## config.mk

```make
export PLATFORM = ihp-sg13g2
export DESIGN_NAME = apb_master
export DESIGN_NICKNAME = d
export VERILOG_FILES = /design/src/rtl/apb_master.sv
export SDC_FILE = /design/constraint.sdc
export NUM_CORES = 1
export LEC_CHECK = 0
export BUFFER_PORTS_ARGS = -buffer_cell sg13g2_buf_2
export CAP_MARGIN = 20
export CORE_ASPECT_RATIO = 1.4
export CORE_UTILIZATION = 54
export DETAILED_ROUTE_END_ITERATION = 12
export GPL_TIMING_DRIVEN = 0
export PLACE_DENSITY_LB_ADDON = 0.05
export SYNTH_ARGS = -nofsm -noshare
export SYNTH_HDL_FRONTEND = slang
export SYNTH_SLANG_ARGS = --single-unit
```

## constraint.sdc

```tcl
create_clock -name pclk -period 4.2 [get_ports pclk]
set_input_delay 0.84 -clock pclk [delete_from_list [all_inputs] [get_ports pclk]]
set_output_delay 0.84 -clock pclk [all_outputs]
set_load 0.05 [all_outputs]
```

## src/rtl/apb_master.sv

```systemverilog
// apb_master: single-outstanding APB master for the apbslave register bank.
// A valid/ready command becomes one APB SETUP + ACCESS transfer. The result
// comes back as a one-cycle rsp_valid pulse. A wait-state timeout aborts
// transfers to a slave that never raises pready.
module apb_master #(
    parameter int ADDR_W  = 8,
    parameter int DATA_W  = 16,
    parameter int TIMEOUT = 16
) (
    input  logic              pclk,
    input  logic              rst,
    input  logic              cmd_valid,
    output logic              cmd_ready,
    input  logic              cmd_write,
    input  logic [ADDR_W-1:0] cmd_addr,
    input  logic [DATA_W-1:0] cmd_wdata,
    output logic              rsp_valid,
    output logic [DATA_W-1:0] rsp_rdata,
    output logic              rsp_err,
    output logic              psel,
    output logic              penable,
    output logic              pwrite,
    output logic [ADDR_W-1:0] paddr,
    output logic [DATA_W-1:0] pwdata,
    input  logic              pready,
    input  logic [DATA_W-1:0] prdata
);

    // The counter must be able to hold TIMEOUT. It keeps one bit when the
    // timeout is disabled so that its width is never zero.
    localparam int CNT_W = (TIMEOUT > 0) ? $clog2(TIMEOUT + 1) : 1;
    // The abort happens on the TIMEOUT-th low sample. At that point the
    // counter still holds the count of earlier low samples, which is TIMEOUT-1.
    localparam logic [CNT_W-1:0] LAST_WAIT = CNT_W'(TIMEOUT - 1);

    typedef enum logic [1:0] {
        IDLE   = 2'd0,
        SETUP  = 2'd1,
        ACCESS = 2'd2
    } state_t;

    state_t           state_r;
    logic [CNT_W-1:0] wait_cnt_r;
    logic             timeout_hit_s;

    assign timeout_hit_s = (TIMEOUT != 0) && (wait_cnt_r == LAST_WAIT);

    // Transfer FSM with all command, APB and response outputs registered
    always_ff @(posedge pclk or posedge rst) begin
        if (rst) begin
            state_r    <= IDLE;
            wait_cnt_r <= {CNT_W{1'b0}};
            cmd_ready  <= 1'b0;
            rsp_valid  <= 1'b0;
            rsp_err    <= 1'b0;
            rsp_rdata  <= {DATA_W{1'b0}};
            psel       <= 1'b0;
            penable    <= 1'b0;
            pwrite     <= 1'b0;
            paddr      <= {ADDR_W{1'b0}};
            pwdata     <= {DATA_W{1'b0}};
        end else begin
            // The response is a single-cycle pulse unless a branch below sets it.
            rsp_valid <= 1'b0;
            rsp_err   <= 1'b0;
            case (state_r)
                IDLE: begin
                    cmd_ready <= 1'b1;
                    psel      <= 1'b0;
                    penable   <= 1'b0;
                    if (cmd_valid && cmd_ready) begin
                        pwrite    <= cmd_write;
                        paddr     <= cmd_addr;
                        pwdata    <= cmd_wdata;
                        cmd_ready <= 1'b0;
                        psel      <= 1'b1;
                        state_r   <= SETUP;
                    end else begin
                        state_r   <= IDLE;
                    end
                end
                SETUP: begin
                    penable    <= 1'b1;
                    wait_cnt_r <= {CNT_W{1'b0}};
                    state_r    <= ACCESS;
                end
                ACCESS: begin
                    if (pready) begin
                        // Completion has priority over a timeout on the same edge.
                        psel      <= 1'b0;
                        penable   <= 1'b0;
                        rsp_valid <= 1'b1;
                        rsp_rdata <= pwrite ? {DATA_W{1'b0}} : prdata;
                        cmd_ready <= 1'b1;
                        state_r   <= IDLE;
                    end else if (timeout_hit_s) begin
                        psel      <= 1'b0;
                        penable   <= 1'b0;
                        rsp_valid <= 1'b1;
                        rsp_err   <= 1'b1;
                        rsp_rdata <= {DATA_W{1'b0}};
                        cmd_ready <= 1'b1;
                        state_r   <= IDLE;
                    end else begin
                        wait_cnt_r <= wait_cnt_r + {{(CNT_W-1){1'b0}}, 1'b1};
                    end
                end
                default: begin
                    psel      <= 1'b0;
                    penable   <= 1'b0;
                    cmd_ready <= 1'b0;
                    state_r   <= IDLE;
                end
            endcase
        end
    end

endmodule

```

## ihp-sg13g2_excerpts/config.mk

```make
# Excerpt of ihp-sg13g2/config.mk
# A value set with ?= is a default, which the design's own settings replace.
export DONT_USE_CELLS += \
sg13g2_lgcp_1 \
sg13g2_sighold \
sg13g2_slgcp_1 \
sg13g2_dfrbp_2
export MIN_ROUTING_LAYER    ?= Metal2
export MAX_ROUTING_LAYER    ?= Metal5
```

## ihp-sg13g2_excerpts/tech.lef

```lef
# Excerpt of ihp-sg13g2/lef/sg13g2_tech.lef
LAYER Metal1
  TYPE ROUTING ;
  DIRECTION HORIZONTAL ;
  PITCH 0.42 ;
  WIDTH 0.16 ;
END Metal1
LAYER Metal2
  TYPE ROUTING ;
  DIRECTION VERTICAL ;
  PITCH 0.48 ;
  WIDTH 0.20 ;
END Metal2
LAYER Metal3
  TYPE ROUTING ;
  DIRECTION HORIZONTAL ;
  PITCH 0.42 ;
  WIDTH 0.20 ;
END Metal3
LAYER Metal4
  TYPE ROUTING ;
  DIRECTION VERTICAL ;
  PITCH 0.48 ;
  WIDTH 0.20 ;
END Metal4
LAYER Metal5
  TYPE ROUTING ;
  DIRECTION HORIZONTAL ;
  PITCH 0.42 ;
  WIDTH 0.20 ;
END Metal5
# Excerpt of ihp-sg13g2/lef/sg13g2_stdcell.lef
SITE CoreSite
  CLASS CORE ;
  SIZE 0.48 BY 3.78 ;
END CoreSite
```

## ihp-sg13g2_excerpts/setRC.tcl

```tcl
# Excerpt of ihp-sg13g2/setRC.tcl
# Resistance in kohm and capacitance in pF, per um of wire. Final timing uses extracted values instead.
set_layer_rc -layer Metal2 -resistance 2.53519E-03 -capacitance 1.69121E-04
set_layer_rc -layer Metal3 -resistance 1.54329E-03 -capacitance 1.82832E-04
set_layer_rc -layer Metal4 -resistance 6.31424E-04 -capacitance 1.66454E-04
set_layer_rc -layer Metal5 -resistance 6.84051E-04 -capacitance 8.57431E-05
set_wire_rc -signal -resistance 2.07259E-03 -capacitance 1.73072E-04
set_wire_rc -clock -resistance 2.48603E-03 -capacitance 1.44812E-04
```

## ihp-sg13g2_excerpts/cells.lib

```liberty
/* Parts of the Liberty data used for synthesis and timing (excerpt, values as in the source).
   Cells: for some kinds of gate, the type with the most instances after synthesis of the first run.
   It also covers part of the worst setup path after layout of the first run. Some of that path's
   arcs have their delay table, in full. Where several tables fit an arc's edges, the slowest sets
   its delay; tables that set no delay on this path are left out. Further tables are examples, with
   their first few index points only. Everything else is left out. */
/* ihp-sg13g2/lib/sg13g2_stdcell_typ_1p20V_25C.lib */
library (sg13g2_stdcell_typ_1p20V_25C) {
  delay_model : table_lookup;
  capacitive_load_unit (1,pf);
  leakage_power_unit : "1pW";
  time_unit : "1ns";
  voltage_unit : "1V";
  nom_temperature : 25;
  nom_voltage : 1.2;
  operating_conditions (sg13g2_stdcell_typ_1p20V_25C) {
    process : 1;
    temperature : 25;
    voltage : 1.2;
  }
  lu_table_template (TIMING_DELAY_7x7ds1) {
    variable_1 : input_net_transition;
    variable_2 : total_output_net_capacitance;
  }
  power_lut_template (passive_POWER_7x1ds1) {
    variable_1 : input_transition_time;
  }
  cell (sg13g2_buf_8) {
    area : 23.5872;
    pin (X) {
      direction : "output";
      function : "A";
      timing () {
        related_pin : "A";
        timing_sense : positive_unate;
        timing_type : combinational;
        cell_rise (TIMING_DELAY_7x7ds1) {
          index_1 ("0.0186, 0.0966, 0.174, 0.3294, 0.6408, 1.263, 2.5074");
          index_2 ("0.001, 0.1872, 0.312, 0.5184, 0.864, 1.44, 2.4");
          values ( \
            "0.0558704, 0.128711, 0.172578, 0.244419, 0.365035, 0.565099, 0.898737", \
            "0.0936785, 0.167695, 0.211413, 0.283443, 0.403843, 0.604508, 0.938082", \
            "0.118276, 0.194256, 0.23788, 0.309986, 0.430223, 0.630608, 0.964049", \
            "0.153844, 0.234287, 0.277558, 0.348997, 0.468887, 0.668695, 1.00243", \
            "0.202884, 0.292883, 0.335451, 0.406911, 0.526009, 0.725633, 1.05896", \
            "0.269509, 0.377137, 0.419155, 0.489546, 0.608051, 0.806617, 1.13888", \
            "0.359444, 0.487487, 0.536873, 0.606497, 0.725066, 0.923544, 1.25452" \
          );
        }
      }
    }
    pin (A) {
      direction : "input";
      capacitance : 0.00856578;
    }
  }
  cell (sg13g2_dfrbpq_1) {
    area : 48.9888;
    cell_leakage_power : 510.516;
    pin (Q) {
      direction : "output";
      function : "IQ";
    }
    pin (CLK) {
      direction : "input";
      capacitance : 0.00276968;
      internal_power () {
        rise_power (passive_POWER_7x1ds1) {
          index_1 ("0.0186, 0.0966, 0.174");
          values ( \
            "0.0110468, 0.0106605, 0.0106869" \
          );
        }
      }
    }
    pin (D) {
      direction : "input";
      capacitance : 0.00141962;
    }
    pin (RESET_B) {
      direction : "input";
      capacitance : 0.00508666;
    }
    ff (IQ,IQN) {
      clear : "RESET_B'";
      clocked_on : "CLK";
      next_state : "D";
    }
  }
  cell (sg13g2_mux2_1) {
    area : 18.144;
    cell_leakage_power : 246.339;
    pin (X) {
      direction : "output";
      function : "(!S*A0)+(S*A1)";
      timing () {
        related_pin : "S";
        timing_sense : negative_unate;
        timing_type : combinational;
        when : "(A0 * !A1)";
        cell_fall (TIMING_DELAY_7x7ds1) {
          index_1 ("0.0186, 0.0966, 0.174, 0.3294, 0.6408, 1.263, 2.5074");
          index_2 ("0.001, 0.0234, 0.039, 0.0648, 0.108, 0.18, 0.3");
          values ( \
            "0.138607, 0.204684, 0.240811, 0.299048, 0.395457, 0.555442, 0.821987", \
            "0.171992, 0.237997, 0.274246, 0.332492, 0.428918, 0.58914, 0.855724", \
            "0.193266, 0.259153, 0.295551, 0.353757, 0.450214, 0.610351, 0.876965", \
            "0.223782, 0.289763, 0.326061, 0.384371, 0.480781, 0.640974, 0.90745", \
            "0.268417, 0.334422, 0.370815, 0.429111, 0.525507, 0.685743, 0.952196", \
            "0.330238, 0.396961, 0.433315, 0.491585, 0.588106, 0.748273, 1.01484", \
            "0.412935, 0.481315, 0.517845, 0.576458, 0.672935, 0.833431, 1.0999" \
          );
        }
      }
    }
    pin (A0) {
      direction : "input";
      capacitance : 0.00278055;
    }
    pin (A1) {
      direction : "input";
      capacitance : 0.00288461;
    }
    pin (S) {
      direction : "input";
      capacitance : 0.00505031;
    }
  }
  cell (sg13g2_nand2_1) {
    area : 7.2576;
    cell_leakage_power : 81.2456;
    pin (Y) {
      direction : "output";
      function : "!(A*B)";
    }
    pin (A) {
      direction : "input";
      capacitance : 0.00288593;
    }
    pin (B) {
      direction : "input";
      capacitance : 0.00297812;
    }
  }
  cell (sg13g2_nor2_1) {
    area : 7.2576;
    pin (Y) {
      direction : "output";
      function : "!(A+B)";
      timing () {
        related_pin : "A";
        timing_sense : negative_unate;
        timing_type : combinational;
        cell_rise (TIMING_DELAY_7x7ds1) {
          index_1 ("0.0186, 0.0966, 0.174, 0.3294, 0.6408, 1.263, 2.5074");
          index_2 ("0.001, 0.0234, 0.039, 0.0648, 0.108, 0.18, 0.3");
          values ( \
            "0.0419479, 0.172917, 0.262696, 0.410879, 0.65908, 1.07259, 1.76256", \
            "0.0656106, 0.20404, 0.294121, 0.442904, 0.691418, 1.10509, 1.79543", \
            "0.078468, 0.231196, 0.322426, 0.471306, 0.720053, 1.13415, 1.82326", \
            "0.0942048, 0.278964, 0.376611, 0.528871, 0.778382, 1.19248, 1.88214", \
            "0.113173, 0.354733, 0.468592, 0.635964, 0.89528, 1.31255, 2.0027", \
            "0.138483, 0.462657, 0.607311, 0.806095, 1.09842, 1.54006, 2.23976", \
            "0.171975, 0.607649, 0.801928, 1.06065, 1.41535, 1.92632, 2.68189" \
          );
        }
      }
    }
    pin (A) {
      direction : "input";
      capacitance : 0.00304068;
    }
    pin (B) {
      direction : "input";
      capacitance : 0.00291906;
    }
  }
}
```

## Word-level counts from Yosys, hierarchy flattened

Index checks and enable logic that the tools add are counted.

- Input bits: 45
- Register bits: 53
- Word-level logic and storage cells: 51

- Muxes and demuxes: 24
- Reduce and logical (&&, ||, !) cells: 8
- Eq/ne operators: 6
- Bitwise logic cells: 1
- Add/subtract/negate cells: 1

Operator list:

| operator | number |
|---|---|
| $mux W16 | 3 |
| $mux W1 | 12 |
| $mux W5 | 2 |
| $pmux W5 S2 | 1 |
| $pmux W1 S3 | 2 |
| $pmux W2 S3 | 1 |
| $reduce_and A2 Y1 | 3 |
| $add A5 B1 Y5 const B | 1 |
| $eq A5 B4 Y1 const B | 1 |
| $mux W2 | 2 |
| $ne A2 B2 Y1 const B | 2 |
| $reduce_bool A2 Y1 | 2 |
| $ne A3 B3 Y1 const B | 1 |
| $reduce_and A3 Y1 | 1 |
| $eq A2 B1 Y1 const B | 1 |
| $eq A2 B2 Y1 const B | 1 |
| $logic_not A2 Y1 | 1 |
| $pmux W1 S2 | 1 |
| $logic_and A1 B1 Y1 | 1 |
| $not A1 Y1 | 1 |

## Longest topological paths before layout

Gate-level depths: netlist of the first run.

- Depth after elaboration: 4
- Mapped depth: 5
- Depth with buffers taken out: 3

## Worst setup path after synthesis of the first run

OpenSTA, ideal clock, no wires.

- Path type: input port to flip-flop
- Start point: in cmd_valid
- End point: reg paddr[7]
- Arrival: 1.340 ns
- Path buffers: 2
- Setup time: 0.123 ns
- Data required time: 4.077 ns
- Cell stages on the path: 5
- Path slack: 2.737 ns
- Cells stage by stage: nand2_1 > nor2_1 > buf_4 > buf_8 > mux2_1

- Word-level cells in the longest chain between the ends: 2

Ends and longest elaborated chain:

| element | RTL line | RTL |
|---|---|---|
| from (decl) | 12 | `input logic cmd_valid,` |
| $logic_and A1 B1 Y1 | 71 | `if (cmd_valid && cmd_ready) begin` |
| $reduce_and A2 Y1 (no source line) | - |  |
| to (signal assigned) | 60 | `paddr <= {ADDR_W{1'b0}};` |
| to (signal assigned) | 73 | `paddr <= cmd_addr;` |
| to (decl) | 23 | `output logic [ADDR_W-1:0] paddr,` |

Every way passes these cells.
A chain may end at the register's enable or synchronous reset.

## Worst setup path in the final report of the first run

- Start point: in cmd_valid
- End point: reg pwdata[10]

- Word-level cells in the longest chain between the ends: 2

Ends and longest elaborated chain:

| element | RTL line | RTL |
|---|---|---|
| $logic_and A1 B1 Y1 | 71 |  |
| $reduce_and A2 Y1 (no source line) | - |  |
| to (signal assigned) | 61 | `pwdata <= {DATA_W{1'b0}};` |
| to (signal assigned) | 74 | `pwdata <= cmd_wdata;` |
| to (decl) | 24 | `output logic [DATA_W-1:0] pwdata,` |

Every way passes these cells.

## The excerpt's cells in the synthesized netlist of the first run

Cells by type:

| cell | number | area of all instances (um^2) |
|---|---|---|
| dfrbpq_1 | 52 | 2547.4 |
| mux2_1 | 26 | 471.7 |
| nand2_1 | 22 | 159.7 |
| nor2_1 | 4 | 29.0 |
| buf_8 | 3 | 70.8 |
| types not in the excerpt (17) | 91 | 863.7 |
| total | 198 | 4142.3 |

## Cell delays on the worst setup path of the routed design of the first run

With extracted wires. A load is pins plus wire; the timer also models wire resistance, so a delay can differ from the table's value at that load.

- Path type: input port to flip-flop
- Arrival at the input port: 0.8400 ns

Arc by arc:

| cell | arc | transitions | input wire delay (ns) | slew at the input (ns) | output load (pF) | arc delay (ns) | output arrival (ns) |
|---|---|---|---|---|---|---|---|
| buf_2 | A -> X | rise -> rise | 0.0000 | 0.0001 | 0.0102 | 0.0611 | 0.9012 |
| nand2_1 | A -> Y | rise -> fall | 0.0001 | 0.0309 | 0.0080 | 0.0638 | 0.9650 |
| nor2_1 | A -> Y | fall -> rise | 0.0001 | 0.0620 | 0.0046 | 0.0771 | 1.0422 |
| buf_4 | A -> X | rise -> rise | 0.0000 | 0.0588 | 0.0600 | 0.1404 | 1.1826 |
| buf_8 | A -> X | rise -> rise | 0.0010 | 0.0749 | 0.0177 | 0.0897 | 1.2734 |
| buf_1 | A -> X | rise -> rise | 0.0002 | 0.0247 | 0.0534 | 0.2012 | 1.4748 |
| mux2_1 | S -> X | rise -> fall | 0.0008 | 0.2217 | 0.0050 | 0.2144 | 1.6899 |

- Arrival: 1.6900 ns
- Data required time: 4.3226 ns
- Path slack: 2.6326 ns

==> results by group, run 1 <==
Setup path
  • RR Endpoint: rsp_rdata[2]
  • Register-to-register setup slack: 2.86 ns
  • Reg-to-reg startpoint: penable
  • CP max FO: 8
  • Critical path startpoint category: input port
  • CP Capture Type: register
  • Setup crit start: cmd_valid
  • CP Capture Point: pwdata[10]
  • Worst Reg-to-Reg Cells: 6
  • Worst-path cell chain: buf_2, nand2_1, nor2_1, buf_4, buf_8, buf_1, mux2_1
  • Worst Path Required: roughly 4.3 ns
  • Crit path max-delay cell type: mux2_1
  • Crit path kind: input port to register
  • Arrival @ worst endpoint: 1.69 ns
  • Crit-path max cell delay: around 0.21 ns

Yosys
  • Register area share after synthesis: slightly above 60%
  • Synth Warn #: 1
  • Library cells used by synthesis: 22
  • Post-Syn Area: 4140 sq um
  • Syn Area/Cell: about 21 sq um
  • Post-Syn Instances: roughly 200
  • Syn nets: between 200 and 250
  • FF+latch count, synth: between 50 and 60

Finish
  • Final net count: roughly 360
  • Non-Filler Instances: approximately 320
  • Util after Layout: roughly 70%
  • Layout cell share with drive strength beyond 1: 33.3%
  • N_diodes: 0
  • Layout overhead on the synthesized area: 26.4%
  • Finished layout cell area: 5230 sq um

Clocking
  • CTS tree: built
  • CTS Root Cell: buf_4
  • Clock transition at path regs: 0.05 ns
  • Cts bufs inserted: 9
  • Clock sinks: between 50 and 60
  • Cts repair resizes: 0
  • Post-CTS setup buffer count: 0
  • CTS Hold Bufs: 0
  • H-tree depth: 3
  • CTS max path bufs: 2
  • Insertion delay of the later-clocked pin in the worst-skew pair: approximately 0.24 ns

Detailed routing
  • Drt wl/cell: 25.6 um
  • Routed length on Metal3: ~3.4 mm
  • Routed wire length: 8.13 mm
  • Post-DRT Antenna Nets: 0
  • First drt pass iteration count: 4
  • Wl on Metal2: 4.59 mm
  • Vias per cell: 5.63
  • DR WL Metal4: around 160 um
  • Routed via count: approximately 1800
  • 1st-iter DRT viols: around 150
  • Top Metal Used: Metal5
  • DRC Markers: 0

Global routing
  • Maximum number of pins on one net before global-route repair: 9
  • GRT Resource Usage Total: 7.71%
  • Vias in the first global route: between 1500 and 2000
  • Initial antenna violation count: 0
  • First-pass GRT wire length: ~13 mm
  • GRT overflow: 0

Job
  • Max capacitance violation total: 0

Placed design
  • HPWL after DPL: roughly 6.6 mm
  • PortBufs: 90
  • Placed insts: 305
  • Placement Cell Area: 5080 sq um
  • Gp weighted congestion: between 0.5 and 0.6

Floorplanning
  • Placeable Area: between 7000 and 8000 sq um
  • Tap cells: 0
  • Chip Height: roughly 140 um
  • Die W: roughly 110 um
  • FP Rows: 27
  • Starting Density: 55.3%
  • Die area: 15100 sq um
  • I/O pins: slightly above 90

Pwr
  • Leakage: 175 nW
  • VDD IR max: 3400 uV
  • PwrDens: a little under 400 nW/um^2

Worst hold path
  • Worst hold path type: register to register

STA
  • Final slew viol count: 0
  • RSZ-0062 raised after global routing: no
  • Final worst-path cycle share: a little under two fifths
  • Worst slew pin tran: roughly 0.28 ns
  • Final hold vios: 0
  • FMAX: between 0.6 and 0.7 GHz
  • Period minus WS final: around 1.6 ns
  • # setup viols final: 0
  • Pins over their fanout limit: 0
  • Final TNS setup: 0 ns
  • Rel. slew slack: 88.8%
  • Max Clock Skew: between 0.004 and 0.005 ns

Outcome
  • Status: complete, no violations
sequential cells by signal (all words and copies together) (netlist names), 5 cells and up:
name / count
pwdata: 16
rsp_rdata: 16
paddr: 8
wait_cnt_r: 5
layer usage:
metal / vias up / GRT usage, %
Metal3: 32 / 10.5
Metal2: 809 / 21.7
Metal4: 2 / 0.128
Metal1: 946 / -
Metal5: - / 0
final cells by class:
type / instances / area, sq um
fillers: 354 / 2260
repair buffers: 107 / 940
clock inverters: 4 / 21.8
inverters: 20 / 109
clock buffers: 9 / 131
plain buffers: 10 / 129
multi-input cells: 116 / 1360
flip-flops and latches: 52 / 2550
critical path: cells and delay by family:
| family | cells | cell delay, ns |
|---|---|---|
| buffers and inverters | 4 | 0.49 |
| muxes | 1 | 0.21 |
| and+or+nand+nor | 2 | 0.14 |
stage by stage:
step	setup slack (ns)	hold WS (ns)	power (mW)
2_1_floorplan	2.24	0.256	1.62
3_3_place_gp	1.86	0.281	1.84
3_5_place_dp	2.37	0.285	1.87
4_1_cts	2.62	0.298	2.05
5_1_grt	2.56	0.307	2.13
6_report	2.63	0.296	2.04
logic make-up (layout without fill, tap and decap cells):
group | count (synthesis) | in the layout | synth area share [%]
flops | 52 | 52 | 61.5
buf+inv | 30 | 150 | 5.74
compound gates | 29 | 29 | 6.96
mux | 26 | 26 | 11.4
simple gates | 61 | 61 | 14.4
synth_stat cells (all sizes together):
cell | count | area (sq um)
nor2 | 4 | 29.0
nor2b | 3 | 27.2
a21oi | 4 | 36.3
mux2 | 26 | 472
buf | 10 | 129
a21o | 1 | 12.7
nand3b | 8 | 102
nor3 | 5 | 52.6
nand2b | 2 | 23.6
or2 | 2 | 20.0
inv | 20 | 109
o21ai | 20 | 181
dfrbpq | 52 | 2550
nand2 | 22 | 160
or3 | 13 | 165
a221oi | 4 | 58.1
and2 | 2 | 18.1
worst min-delay path by stage:
stage,start,end,slack (ns),cells past startpoint
2_1_floorplan,wait_cnt_r[4],wait_cnt_r[4],0.26,2
3_3_place_gp,rsp_rdata[4],rsp_rdata[4],0.28,2
3_5_place_dp,rsp_rdata[4],rsp_rdata[4],0.28,2
4_1_cts,wait_cnt_r[4],wait_cnt_r[4],0.30,2
5_1_grt,rsp_rdata[13],rsp_rdata[13],0.31,2
6_report,rsp_rdata[3],rsp_rdata[3],0.30,2
cells in the final DEF (no fill, tap or decap), drive strengths merged, types with 4 or more instances in the layout:
cell type and count:
buf 126, dfrbpq 52, mux2 26, inv 24
nand2 22, o21ai 20, or3 13, nand3b 8
nor3 5, nor2 4, a21oi 4, a221oi 4
where the power goes:
group          internal, mW  switching, mW  total (mW)
Sequential            0.965         0.0722        1.04
Clock                0.0818          0.106       0.188
Combinational         0.289          0.524       0.813
Note: power is estimated with default switching activity, not from simulation.
==> inputs of run 2 (changes only) <==
--- a/config.mk
+++ b/config.mk
@@ -8,7 +8,7 @@
 export BUFFER_PORTS_ARGS = -buffer_cell sg13g2_buf_2
 export CAP_MARGIN = 20
 export CORE_ASPECT_RATIO = 1.4
-export CORE_UTILIZATION = 54
+export CORE_UTILIZATION = 50
 export DETAILED_ROUTE_END_ITERATION = 12
 export GPL_TIMING_DRIVEN = 0
 export PLACE_DENSITY_LB_ADDON = 0.05
==> constraint.sdc (replaced) <==
create_clock -name pclk -period 1.5 [get_ports pclk]
set_input_delay 0.3 -clock pclk [delete_from_list [all_inputs] [get_ports pclk]]
set_output_delay 0.3 -clock pclk [all_outputs]
set_load 0.05 [all_outputs]
==> run 2 against run 1 <==
Net effect:
- critical path depth decreased by 1
- core utilization decreased by 5.0 points
- first-iteration DRC count decreased by 54%
- worst hold slack got worse by 0.059 ns
- sequential share of layout area unchanged
- final area unchanged
- via count decreased by 3.6%
- worst setup slack got worse by 2.5 ns
- critical path type is now register to register
- largest cell class unchanged
==> results by group, run 2 (synthesis results as in run 1) <==
Setup path
  • Arrival @ worst endpoint: between 1 and 1.5 ns
  • Worst Reg-to-Reg Cells: 6
  • CP max FO: 8
  • Reg-to-reg startpoint: penable
  • Worst-path cell chain: buf_1, nand2b_2, nor3_2, buf_8, buf_1, o21ai_1
  • RR Endpoint: rsp_rdata[0]
  • Most used cell, CP: buf_1
  • Critical path startpoint category: register
  • Setup crit start: penable
  • Worst Path Required: 1.61 ns
  • Crit-path max cell delay: between 0.2 and 0.3 ns
  • Crit path max-delay cell type: nor3_2
  • Register-to-register setup slack: about 0.14 ns
  • CP Capture Type: register
  • CP Capture Point: rsp_rdata[0]
  • Crit path kind: register to register

Finish
  • Layout overhead on the synthesized area: 26.4%
  • Multi-input logic area: 1360 sq um
  • Filler instances: 417
  • FF+latch area: between 2000 and 3000 sq um
  • Util after Layout: 64.8%
  • Most common cell after layout, fill and taps aside: buf_2
  • N_diodes: 0
  • Final net count: ~360
  • Biggest regs: pwdata: 16 flops, rsp_rdata: 16 flops, paddr: 8 flops
  • Most frequent cells in the layout: buf_2, dfrbpq_1, mux2_1
  • Layout cell share with drive strength beyond 1: around 33%

Global routing
  • First-pass GRT wire length: 12.7 mm
  • GRT Resource Usage Total: roughly 7.5%
  • Metal3 Usage GRT: around 11%
  • Metal4 usage: 0%
  • Maximum number of pins on one net before global-route repair: 9
  • Gr busiest metal: Metal2
  • GRT overflow: 0
  • Initial antenna violation count: 0
  • Grt Metal2 use: between 20% and 30%
  • Vias in the first global route: approximately 1900

STA
  • Final worst-path cycle share: 90.6%
  • Pins over their fanout limit: 0
  • FMAX: roughly 0.74 GHz
  • Final hold vios: 0
  • Hold WS: around 0.24 ns
  • Period minus WS final: approximately 1.4 ns
  • Rel. slew slack: about nine tenths
  • Final slew viol count: 0
  • # setup viols final: 0
  • Worst slew pin tran: around 0.30 ns
  • Max Clock Skew: between 0.007 and 0.008 ns
  • RSZ-0062 raised after global routing: no

Detailed routing
  • Drt wl/cell: roughly 26 um
  • Post-DRT Antenna Nets: 0
  • DRC Markers: 0
  • Routed wire length: roughly 8.3 mm
  • First drt pass iteration count: 4
  • Routed via count: 1725
  • Vias per cell: 5.42
  • 1st-iter DRT viols: 66

Floorplanning
  • Die W: approximately 110 um
  • Starting Density: 51.3%
  • I/O pins: 91
  • Chip Height: 143 um
  • FP Rows: 28
  • Die area: between 15000 and 20000 sq um
  • Tap cells: 0
  • Placeable Area: ~8100 sq um

Clocking
  • Clock transition at path regs: approximately 0.05 ns
  • Insertion delay of the later-clocked pin in the worst-skew pair: between 0.2 and 0.25 ns
  • CTS max path bufs: 2
  • Clock sinks: 52
  • CTS tree: built
  • CTS Root Cell: buf_4
  • Cts bufs inserted: 9
  • Cts repair resizes: 0
  • H-tree depth: 3

Pwr
  • Final total power: approximately 5.7 mW
  • Leakage: 209 nW
  • VDD IR max: 11100 uV
  • PwrDens: around 1100 nW/um^2

Placed design
  • Gp weighted congestion: roughly 0.53
  • PortBufs: 90
  • HPWL after DPL: between 6 and 7 mm

Worst hold path
  • Hold Crit Depth: 3
  • Worst hold path type: input port to register

Outcome
  • Status: complete, no violations

Job
  • Max capacitance violation total: 0
-- run 2: cell counts in the layout (fill, tap and decap cells not counted) --
Identical to the previous run, type by type.
-- run 2: how the worst min path moves through the flow --
stage | endpoint | start | slack [ns]
floorplan | wait_cnt_r[4] | wait_cnt_r[4] | 0.26
global placement | rsp_rdata[12] | rsp_rdata[12] | 0.28
detailed placement | rsp_rdata[11] | rsp_rdata[11] | 0.28
CTS | rsp_rdata[11] | prdata[11] | 0.23
global route | rsp_rdata[11] | prdata[11] | 0.21
finish | rsp_rdata[14] | prdata[14] | 0.24
-- run 2: report_power, final --
part	internal [mW]	switching [mW]
clock network	0.229	0.295
registers	2.70	0.205
logic	0.808	1.47
-- run 2: metal layers --
metal	vias up	routed length, um
Metal3	4	3360
Metal1	951	-
Metal5	-	0
Metal2	770	4920
Metal4	0	18
-- run 2: timing repair --
item,4_1_cts,5_1_grt
setup buffers,0,0
setup endpoints to repair,0,1
hold buffers,0,0
-- run 2: layout make-up --
type / count / area share [%]
Clock buffer: 9 / 2.50
Buffer: 10 / 2.46
Inverter: 20 / 2.08
Multi-Input combinational cell: 116 / 25.9
Clock inverter: 4 / 0.416
Timing Repair Buffer: 107 / 18.0
Sequential cell: 52 / 48.7
-- run 2: stage by stage --
| stage | instances | setup TNS [ns] | setup WS, ns | area (sq um) |
|---|---|---|---|---|
| 2_1_floorplan | 198 | 0 | 0.0820 | 4140 |
| 3_3_place_gp | 288 | -16.40 | -0.323 | 4960 |
| 3_5_place_dp | 305 | 0 | 0.149 | 5080 |
| 4_1_cts | 318 | 0 | 0.140 | 5230 |
| 5_1_grt | 318 | 0 | 0.0159 | 5230 |
| 6_report | 318 | 0 | 0.141 | 5230 |
-- run 2: critical path, delay by kind of cell (launching register included) --
kind	cells	cell delay (ns)
AO/OA/AOI/OAI	1	0.11
buffers and inverters	3	0.48
flip-flops	1	0.20
AND/OR/NAND/NOR	2	0.44
